### src/rtl/lsu_pkg.sv
// rtl/lsu_pkg.sv - shared encodings, state enum and size helper for the load/store controller
// Purpose: memory width encodings (as driven on MemWidth), controller state
// encoding, and the width-to-byte-count helper used for split/fault decisions.
// Ports: none (package).
package lsu_pkg;

  localparam logic [1:0] MEM_B = 2'd0;
  localparam logic [1:0] MEM_H = 2'd1;
  localparam logic [1:0] MEM_W = 2'd2;
  localparam logic [1:0] MEM_D = 2'd3;

  typedef enum logic [1:0] {
    ST_IDLE   = 2'd0,
    ST_SINGLE = 2'd1,
    ST_SPLIT  = 2'd2,
    ST_RESP   = 2'd3
  } lsu_state_e;

  function automatic logic [3:0] size_bytes(input logic [1:0] width);
    return 4'd1 << width;
  endfunction

endpackage

### src/rtl/lsu_extend.sv
// rtl/lsu_extend.sv - sign/zero extension of 8/16/32/64-bit load data
// Purpose: combinational extension of the low 1/2/4/8 bytes of din to the full
// register width; shared with the writeback stage.
// Ports:
//   din          in  REG_WIDTH  raw data, low bytes meaningful
//   width        in  2          MEM_B/MEM_H/MEM_W/MEM_D
//   is_unsigned  in  1          1 = zero-extend, 0 = sign-extend
//   dout         out REG_WIDTH  extended data
module lsu_extend
  import lsu_pkg::*;
#(
  parameter int REG_WIDTH = 64
) (
  input  logic [REG_WIDTH-1:0] din,
  input  logic [1:0]           width,
  input  logic                 is_unsigned,
  output logic [REG_WIDTH-1:0] dout
);

  always_comb begin
    dout = din;
    case (width)
      MEM_B:   dout = {{(REG_WIDTH-8){~is_unsigned & din[7]}}, din[7:0]};
      MEM_H:   dout = {{(REG_WIDTH-16){~is_unsigned & din[15]}}, din[15:0]};
      MEM_W:   dout = {{(REG_WIDTH-32){~is_unsigned & din[31]}}, din[31:0]};
      default: dout = din;
    endcase
  end

endmodule

### src/rtl/lsu_ctrl.sv
// rtl/lsu_ctrl.sv - load/store controller between execute and data_mem
// Purpose: accepts one request at a time, issues a single aligned access or a
// sequence of byte accesses for misaligned requests, rejects out-of-range
// addresses without touching memory, and returns an extended load result.
// Ports:
//   clk, rst                       clock, asynchronous active-low reset
//   req_valid/req_ready            request handshake
//   req_write, req_width,
//   req_unsigned, req_addr,
//   req_wdata                      request fields
//   resp_valid, resp_rdata,
//   resp_fault, resp_split         one-cycle completion
//   MemRead, MemWrite, MemSign,
//   MemWidth, full_addr, wdata     data_mem control/data
//   rdata                          data_mem combinational read data
module lsu_ctrl
  import lsu_pkg::*;
#(
  parameter int REG_WIDTH  = 64,
  parameter int ADDR_WIDTH = 10
) (
  input  logic                 clk,
  input  logic                 rst,
  input  logic                 req_valid,
  output logic                 req_ready,
  input  logic                 req_write,
  input  logic [1:0]           req_width,
  input  logic                 req_unsigned,
  input  logic [REG_WIDTH-1:0] req_addr,
  input  logic [REG_WIDTH-1:0] req_wdata,
  output logic                 resp_valid,
  output logic [REG_WIDTH-1:0] resp_rdata,
  output logic                 resp_fault,
  output logic                 resp_split,
  output logic                 MemRead,
  output logic                 MemWrite,
  output logic                 MemSign,
  output logic [1:0]           MemWidth,
  output logic [REG_WIDTH-1:0] full_addr,
  output logic [REG_WIDTH-1:0] wdata,
  input  logic [REG_WIDTH-1:0] rdata
);

  localparam logic [1:0] IDLE   = ST_IDLE;
  localparam logic [1:0] SINGLE = ST_SINGLE;
  localparam logic [1:0] SPLIT  = ST_SPLIT;
  localparam logic [1:0] RESP   = ST_RESP;

  logic [1:0]           state;
  logic                 lat_write;
  logic                 lat_unsigned;
  logic                 lat_fault;
  logic                 lat_split;
  logic [1:0]           lat_width;
  logic [REG_WIDTH-1:0] lat_addr;
  logic [REG_WIDTH-1:0] lat_wdata;
  logic [REG_WIDTH-1:0] acc;
  logic [2:0]           idx;

  logic [3:0]           req_size;
  logic [ADDR_WIDTH:0]  req_end;
  logic                 req_fault;
  logic                 req_aligned;
  logic                 last_byte;
  logic [7:0]           split_byte;
  logic [REG_WIDTH-1:0] acc_ext;

  assign req_size = size_bytes(req_width);
  // One extra bit on the last-byte address catches accesses running off the top.
  assign req_end     = {1'b0, req_addr[ADDR_WIDTH-1:0]} + (ADDR_WIDTH+1)'(req_size - 4'd1);
  assign req_fault   = (req_addr[REG_WIDTH-1:ADDR_WIDTH] != '0) || req_end[ADDR_WIDTH];
  assign req_aligned = (req_addr[2:0] & 3'(req_size - 4'd1)) == 3'd0;
  assign last_byte   = {1'b0, idx} == (size_bytes(lat_width) - 4'd1);
  assign split_byte  = lat_wdata[{idx, 3'b000} +: 8];

  lsu_extend #(.REG_WIDTH(REG_WIDTH)) u_extend (
    .din         (acc),
    .width       (lat_width),
    .is_unsigned (lat_unsigned),
    .dout        (acc_ext)
  );

  always_ff @(posedge clk or negedge rst) begin
    if (!rst) begin
      state        <= IDLE;
      lat_write    <= 1'b0;
      lat_unsigned <= 1'b0;
      lat_fault    <= 1'b0;
      lat_split    <= 1'b0;
      lat_width    <= MEM_B;
      lat_addr     <= '0;
      lat_wdata    <= '0;
      acc          <= '0;
      idx          <= 3'd0;
    end else begin
      case (state)
        IDLE: begin
          if (req_valid) begin
            lat_write    <= req_write;
            lat_unsigned <= req_unsigned;
            lat_width    <= req_width;
            lat_addr     <= req_addr;
            lat_wdata    <= req_wdata;
            lat_fault    <= req_fault;
            lat_split    <= !req_fault && !req_aligned;
            // Cleared here so stores and faults respond with zero data.
            acc          <= '0;
            idx          <= 3'd0;
            if (req_fault)        state <= RESP;
            else if (req_aligned) state <= SINGLE;
            else                  state <= SPLIT;
          end
        end
        SINGLE: begin
          if (!lat_write) acc <= rdata;
          state <= RESP;
        end
        SPLIT: begin
          if (!lat_write) acc[{idx, 3'b000} +: 8] <= rdata[7:0];
          idx <= idx + 3'd1;
          if (last_byte) state <= RESP;
        end
        default: state <= IDLE;
      endcase
    end
  end

  always_comb begin
    req_ready  = (state == IDLE);
    resp_valid = (state == RESP);
    resp_rdata = resp_valid ? acc_ext : '0;
    resp_fault = resp_valid & lat_fault;
    resp_split = resp_valid & lat_split;
    MemRead    = 1'b0;
    MemWrite   = 1'b0;
    MemSign    = 1'b0;
    MemWidth   = MEM_B;
    full_addr  = '0;
    wdata      = '0;
    case (state)
      SINGLE: begin
        MemRead   = !lat_write;
        MemWrite  = lat_write;
        MemWidth  = lat_width;
        MemSign   = lat_unsigned;
        full_addr = lat_addr;
        wdata     = lat_wdata;
      end
      SPLIT: begin
        // Raw bytes are fetched zero-extended; extension happens once at RESP.
        MemRead   = !lat_write;
        MemWrite  = lat_write;
        MemWidth  = MEM_B;
        MemSign   = 1'b1;
        full_addr = lat_addr + REG_WIDTH'(idx);
        wdata     = REG_WIDTH'(split_byte);
      end
      default: ;
    endcase
  end

endmodule

### config.mk
export PLATFORM = asap7
export DESIGN_NAME = lsu_ctrl
export DESIGN_NICKNAME = d
export VERILOG_FILES = /design/src/rtl/lsu_pkg.sv /design/src/rtl/lsu_extend.sv /design/src/rtl/lsu_ctrl.sv
export SDC_FILE = /design/constraint.sdc
export NUM_CORES = 1
export LEC_CHECK = 0
export BUFFER_PORTS_ARGS = -buffer_cell BUFx2_ASAP7_75t_R
export CORE_AREA = 2.5 2.5 27.8 18
export CORNER = TC
export CTS_CLUSTER_DIAMETER = 20
export DETAILED_ROUTE_END_ITERATION = 10
export DIE_AREA = 0 0 30.3 20.5
export GPL_ROUTABILITY_DRIVEN = 0
export PLACE_DENSITY = 0.79
export SLEW_MARGIN = 20
export SYNTH_ARGS = -nofsm -noshare
export SYNTH_HDL_FRONTEND = slang
export SYNTH_SLANG_ARGS = --single-unit
### constraint.sdc
# times in ps, capacitances in fF
create_clock -name clk -period 1340 [get_ports clk]
set_input_delay 67 -clock clk [delete_from_list [all_inputs] [get_ports clk]]
set_output_delay 67 -clock clk [all_outputs]
set_load 1 [all_outputs]
==> metrics.txt, run 1 <==
status completed; number of synthesized register bits between 200 and 250; synthesis-to-finish area growth 21.47%; Max Cap Violations 0; CTS tree done; drt initial violations 502; port buffer count 399; Final ANT Viol Nets 0; power per cell area ~4700 nW/µm²; DR WL/cell 3.039 µm; Detailed Routing Iterations Pass 1 4; share of layout cells above drive strength 1 34.68%; dpl cell area around 230 µm²; Crit path required time 1273 ps; Area contributors post-synth DFFASRHQNx1 39%, NOR2x1 8.5%, AO21x1 7.2%, BUFx2 4.6%, AO22x1 4.2%; Final Skew 8.163 ps; DRC Markers 0; Clock Path Buffers 3; Clk pin slew, worst setup/hold paths 17 ps; clock latency on the worst-skew pair 83 ps; fin area 240.6 µm²; die area between 600 and 700 µm²; Slew @ Worst Pin 242.9 ps; Cells after Synth 1512; headroom to the max-slew limit approximately a quarter; Tmin final 660.1 ps; Top FF cell, synth DFFASRHQNx1; root buf cell BUFx8; Leak 0.1738 µW; Die Wd 30.30 µm; vias in the first global route 15.46k; Die Ht about 21 µm; total wire length 6.686 mm; area leader, netlist DFFASRHQNx1; clk sink count 203; Synth Area per Inst 0.1310 µm²; most common cell in the netlist DFFASRHQNx1; largest net degree at the start of global routing roughly 140; gr usage total 12.14%; Via-to-Cell Ratio 8.181; final hold violation count 0; gr ovfl total 0; DP HPWL 5.135 mm; Synth Cell Area 198.1 µm²; Rows 56; Setup crit start kind register; H-tree depth 1; CP max FO 17; top post-synthesis cells by count 203 x DFFASRHQNx1, 192 x NOR2x1, 164 x AO21x1; reg2reg end acc[51]; fin crit share 49.26%; WS Path Type reg -> out; setup violators final 0; fin nets about 2.3k; achievable frequency 1515 MHz; CORE AREA 381.3 µm²; YS warnings 1; Slew Limit Fails 0; RSZ-0062 raised after global routing no; worst r2r src state[1]; M2 Wirelength 2.127 mm; post-CTS setup buffer count 0; M3 wire length 2.925 mm; Initial Utilization 51.95%; vias 18.00k; IO Count 400; Hold/Removal Path Class in -> async; global-route wire length before repair 9.419 mm; Seq/Total Area, Yosys 38.85%; Num CTS Buffers 13; crit end category output port; TNS Setup 0 ps; M4 WL post-DR about 1.0 mm; R2R cell count 5; Synth top area share about two fifths; ant diodes 0; reg2reg setup slack between 800 and 900 ps; Netlist cell types 34; ys async rst share 100.0%; Peak VDD IR 2.109 mV; CP arrival 593 ps
worst max path at each step:
stage	from	to	slack, ps	depth (start not counted)
floorplan	idx[0]	full_addr[36]	846	11
global placement	idx[1]	full_addr[36]	772	8
detailed placement	idx[1]	full_addr[36]	764	8
CTS	idx[1]	full_addr[36]	672	8
global route	idx[1]	full_addr[36]	656	8
finish	idx[1]	full_addr[36]	680	8
flip-flops by register name, indices dropped and copies added (netlist names):
signal,count
lat_split,1
idx,3
lat_wdata,64
lat_width,2
acc,64
state,2
lat_write,1
lat_fault,1
lat_addr,64
lat_unsigned,1
what timing repair did:
action / 4_1_cts / 5_1_grt
endpoints found under the hold margin: 31 / 8
gates resized for setup: 0 / 0
hold buffers: 31 / 8
cell families after synthesis:
| kind of cell | Yosys count | share of synthesized area [%] |
|---|---|---|
| simple gates | 567 | 26.30 |
| compound gates | 459 | 25.29 |
| buf+inv | 260 | 7.751 |
| flops | 203 | 38.85 |
| xor+xnor | 20 | 1.619 |
| fa+ha+maj | 2 | 0.1693 |
| other cells | 1 | 0.02208 |
power breakdown:
| group | total, µW | switching (µW) | leakage, µW | internal [µW] |
|---|---|---|---|---|
| Combinational | 597 | 317 | 0.133 | 280 |
| Sequential | 394 | 111 | 0.0334 | 284 |
| Clock | 136 | 66.0 | 0.00724 | 70.3 |
area by class of cell:
type	count	area [µm²]
Inverter	130	5.701
Fill cell	2106	140.7
Clock inverter	4	0.3937
Timing Repair Buffer	453	34.39
Tap cell	141	4.112
Tie cell	203	8.879
Clock buffer	18	4.432
Sequential cell	203	76.95
Multi-Input combinational cell	1048	105.7
per-stage QoR:
| step | power (µW) | hold WS, ps | setup slack [ps] | std cells | util (%) |
|---|---|---|---|---|---|
| after global routing | 1163 | 0.6563 | 656.1 | 2200 | 63.10 |
| after floorplan | 840.8 | 45.84 | 846.4 | 1714 | - |
| after global placement | 970.2 | 69.03 | 771.9 | 2135 | 60.73 |
| after CTS | 1116 | 0.07089 | 671.8 | 2188 | 62.58 |
| after detailed placement | 979.7 | 69.39 | 764.1 | 2135 | 60.73 |
| final | 1128 | 3.456 | 679.9 | 2200 | 63.10 |
worst max-delay path, cell delays in order (launching register included):
cell	delay, ps
DFFASRHQNx1	62
INVx1	70
FAx1	57
MAJx2	47
OR4x1	89
OR5x1	92
XOR2x2	48
AND2x2	19
BUFx2	20
cells in the final DEF, fill, tap and decap left out, types with 21 or more instances in the layout:
cell type and count:
DFFASRHQNx1 203, AO22x1 64, OR3x1 77, OA211x2 21
OAI21x1 42, OR4x1 54, OR5x1 30, NOR2x1 192
AND3x1 53, BUFx2 439, AND2x2 93, AO21x1 163
OR2x2 26, NAND2x1 24, INVx1 129, AO32x1 61
OA21x2 69, TIEHIx1 203
layer usage:
metal / share of wire [%] / vias to the layer above / track usage [%]
M7: 0 / - / 0
M6: 0.21 / 0 / 0.1054
M5: 9.1 / 12 / 5.616
M4: 15 / 403 / 5.484
M3: 44 / 1787 / 22.61
M2: 32 / 9585 / 26.09
M1: - / 6211 / -
Power figures use the tool's default switching activity.
==> run 2, diff against run 1 <==
- clock period: 1340 -> 690 ps (I/O delays scaled with it)
==> run 2 against run 1 <==
Non-clock buffer count is 291 higher. Sequential cell count is the same. Clock power is 95% higher. Global-route usage rose by 0.67 points. Total power grew 100%. Clock skew down 0.14 ps. Worst hold slack worse by 0.93 ps. Via count increased by 9.7%. Largest power group unchanged.
==> metrics.txt, run 2 (synthesized netlist as in run 1, its figures left out) <==
vias in the first global route 16.96k (was 15.46k); CP arrival 542 ps (was 593 ps); DRC Markers 0 (unchanged); multi-input logic area 105.7 µm² (unchanged); clock latency on the worst-skew pair 84 ps (was 83 ps); Hold Path End lat_wdata[1]; ant diodes 0 (unchanged); Detailed Routing Iterations Pass 1 4 (unchanged); Final Hold Slack 2.529 ps (was 3.456 ps); Die Wd 30.30 µm (unchanged); Via-to-Cell Ratio 7.927 (was 8.181); Final ANT Viol Nets 0 (unchanged); post-cts sizing count 0 (unchanged); power per cell area 8610 nW/µm² (was 4687 nW/µm²); total wire length 7.117 mm (was 6.686 mm); Crit path largest cell delay 94 ps (was 92 ps); root buf cell BUFx8 (unchanged); Peak VDD IR 4.695 mV (was 2.109 mV); reg2reg setup slack 184 ps (was 842 ps); fin nets 2543 (was 2252); Crit path required time 656 ps (was 1273 ps); worst hold path depth 4; Slew Limit Fails 0 (unchanged); clk sink count 203 (unchanged); Setup crit start kind register (unchanged); Clock Path Buffers 3 (unchanged); H-tree depth 1 (unchanged); TNS Setup 0 ps (unchanged); DR WL/cell 2.857 µm (was 3.039 µm); Final Skew 8.023 ps (was 8.163 ps); gr ovfl total 0 (unchanged); Rows 56 (unchanged); achievable frequency 1735 MHz; WS Path Type reg -> out (unchanged); Tot Pwr 2256 µW (was 1128 µW); headroom to the max-slew limit 17.48% (was 24.09%); RSZ-0062 raised after global routing no (unchanged); gr usage total 12.81% (was 12.14%); CP max stage cell OR5x1 (unchanged); CP Cell Sequence NOR2x1, FAx1, MAJx2, OR4x1, OR5x1, XOR2x2, AND2x2, BUFx2 (was INVx1, FAx1, MAJx2, OR4x1, OR5x1, XOR2x2, AND2x2, BUFx2); global-route wire length before repair 10.04 mm (was 9.419 mm); Max Cap Violations 0 (unchanged); Register Area 76.95 µm² (unchanged); Num CTS Buffers 13 (unchanged); vias 19.75k (was 18.00k); setup violators final 0 (unchanged); largest net degree at the start of global routing 177 (was 137); reg2reg end lat_wdata[37] (was acc[51]); Tmin final just under 600 ps; biggest regs acc x64, lat_addr x64, lat_wdata x64 (unchanged); DP HPWL 5.085 mm (was 5.135 mm); status completed (unchanged); share of layout cells above drive strength 1 42.77% (was 34.68%); IO Count 400 (unchanged); Post-Layout Cell Count 2491 (was 2200); most common cell after layout, fill and taps aside BUFx2 (unchanged); Hold/Removal Path Class in -> reg (was in -> async); crit end category output port (unchanged); Clk pin slew, worst setup/hold paths 22 ps (was 17 ps); fillcell total 1939 (was 2106); dpl cell area 231.9 µm² (was 231.5 µm²); fin crit share 83.52%; R2R cell count 8 (was 5); CP max FO 17 (unchanged); hold path start req_wdata[1]; CTS tree done (unchanged); Crit path buffers/inverters 1 (was 2); # placed instances 2138 (was 2135); final hold violation count 0 (unchanged); CORE AREA 381.3 µm² (unchanged); fin area 262.1 µm² (was 240.6 µm²); port buffer count 399 (unchanged); Slew @ Worst Pin 264.1 ps (was 242.9 ps); drt initial violations 633 (was 502); CP delay by family, top simple AND/OR/NAND/NOR gates (unchanged); most frequent cells in the layout 727 x BUFx2, 203 x DFFASRHQNx1, 203 x TIEHIx1 (was 439 x BUFx2, 203 x DFFASRHQNx1, 203 x TIEHIx1); Initial Utilization 51.95% (unchanged); synthesis-to-finish area growth 32.30% (was 21.47%); worst r2r src state[1] (unchanged); die area 621.2 µm² (unchanged); Leak 0.1932 µW (was 0.1738 µW); Die Ht 20.50 µm (unchanged)
-- run 2: changes by cell type in the layout (fill, tap and decap cells not counted), sizes merged --
cell and change:
BUF +288, CKINVDC +2, INV +1
-- run 2: per-stage QoR --
| step | setup slack [ps] | utilization, % |
|---|---|---|
| finish | 113.7 | 68.73 |
| global route | 99.58 | 68.73 |
| CTS | 119.4 | 68.33 |
| detailed placement | 212.5 | 60.83 |
| global placement | 221.0 | 60.83 |
| floorplan | 228.9 | - |
-- run 2: repair_timing --
item | 4_1_cts | 5_1_grt
hold buffers | 321 | 7
setup buffers | 0 | 0
hold endpoints to repair | 287 | 7
-- run 2: area by class of cell --
cell class | instances | area share (%)
tie cells | 203 | 3.388
well taps | 141 | 1.569
clock buffers | 15 | 1.530
repair buffers | 744 | 21.16
flip-flops and latches | 203 | 29.36
clock inverters | 7 | 0.4618
multi-input cells | 1048 | 40.35
inverters | 130 | 2.175
-- run 2: routing by layer --
layer,global-route usage [%],wire [µm],up-vias
M3,25.08,3246,2200
M4,5.092,1131,447
M1,-,-,6793
M5,5.557,608,2
M6,0,0,0
M7,0,0,-
M2,27.14,2131,10300
-- run 2: power by group --
part	internal (µW)	total [µW]	switching, µW	leakage, µW
clock	129	265	136	0.00722
combinational	585	1230	643	0.153
sequential	550	762	212	0.0334
-- run 2: worst max-delay path by stage --
stage / endpoint / slack, ps / cells past startpoint / startpoint
detailed placement: full_addr[36] / 213 / 8 / lat_addr[0]
finish: full_addr[36] / 114 / 8 / lat_addr[0]
floorplan: full_addr[36] / 229 / 11 / idx[0]
CTS: full_addr[36] / 119 / 8 / lat_addr[0]
global route: full_addr[36] / 100 / 8 / lat_addr[1]
global placement: full_addr[36] / 221 / 8 / lat_addr[0]
-- run 2: worst register-to-register path: stages (launching register included) --
cell	delay, ps
DFFASRHQNx1	66
BUFx3	57
AND3x1	46
BUFx10	43
BUFx24	84
BUFx3	121
NOR2x1	33
AO21x1	29
BUFx2	22
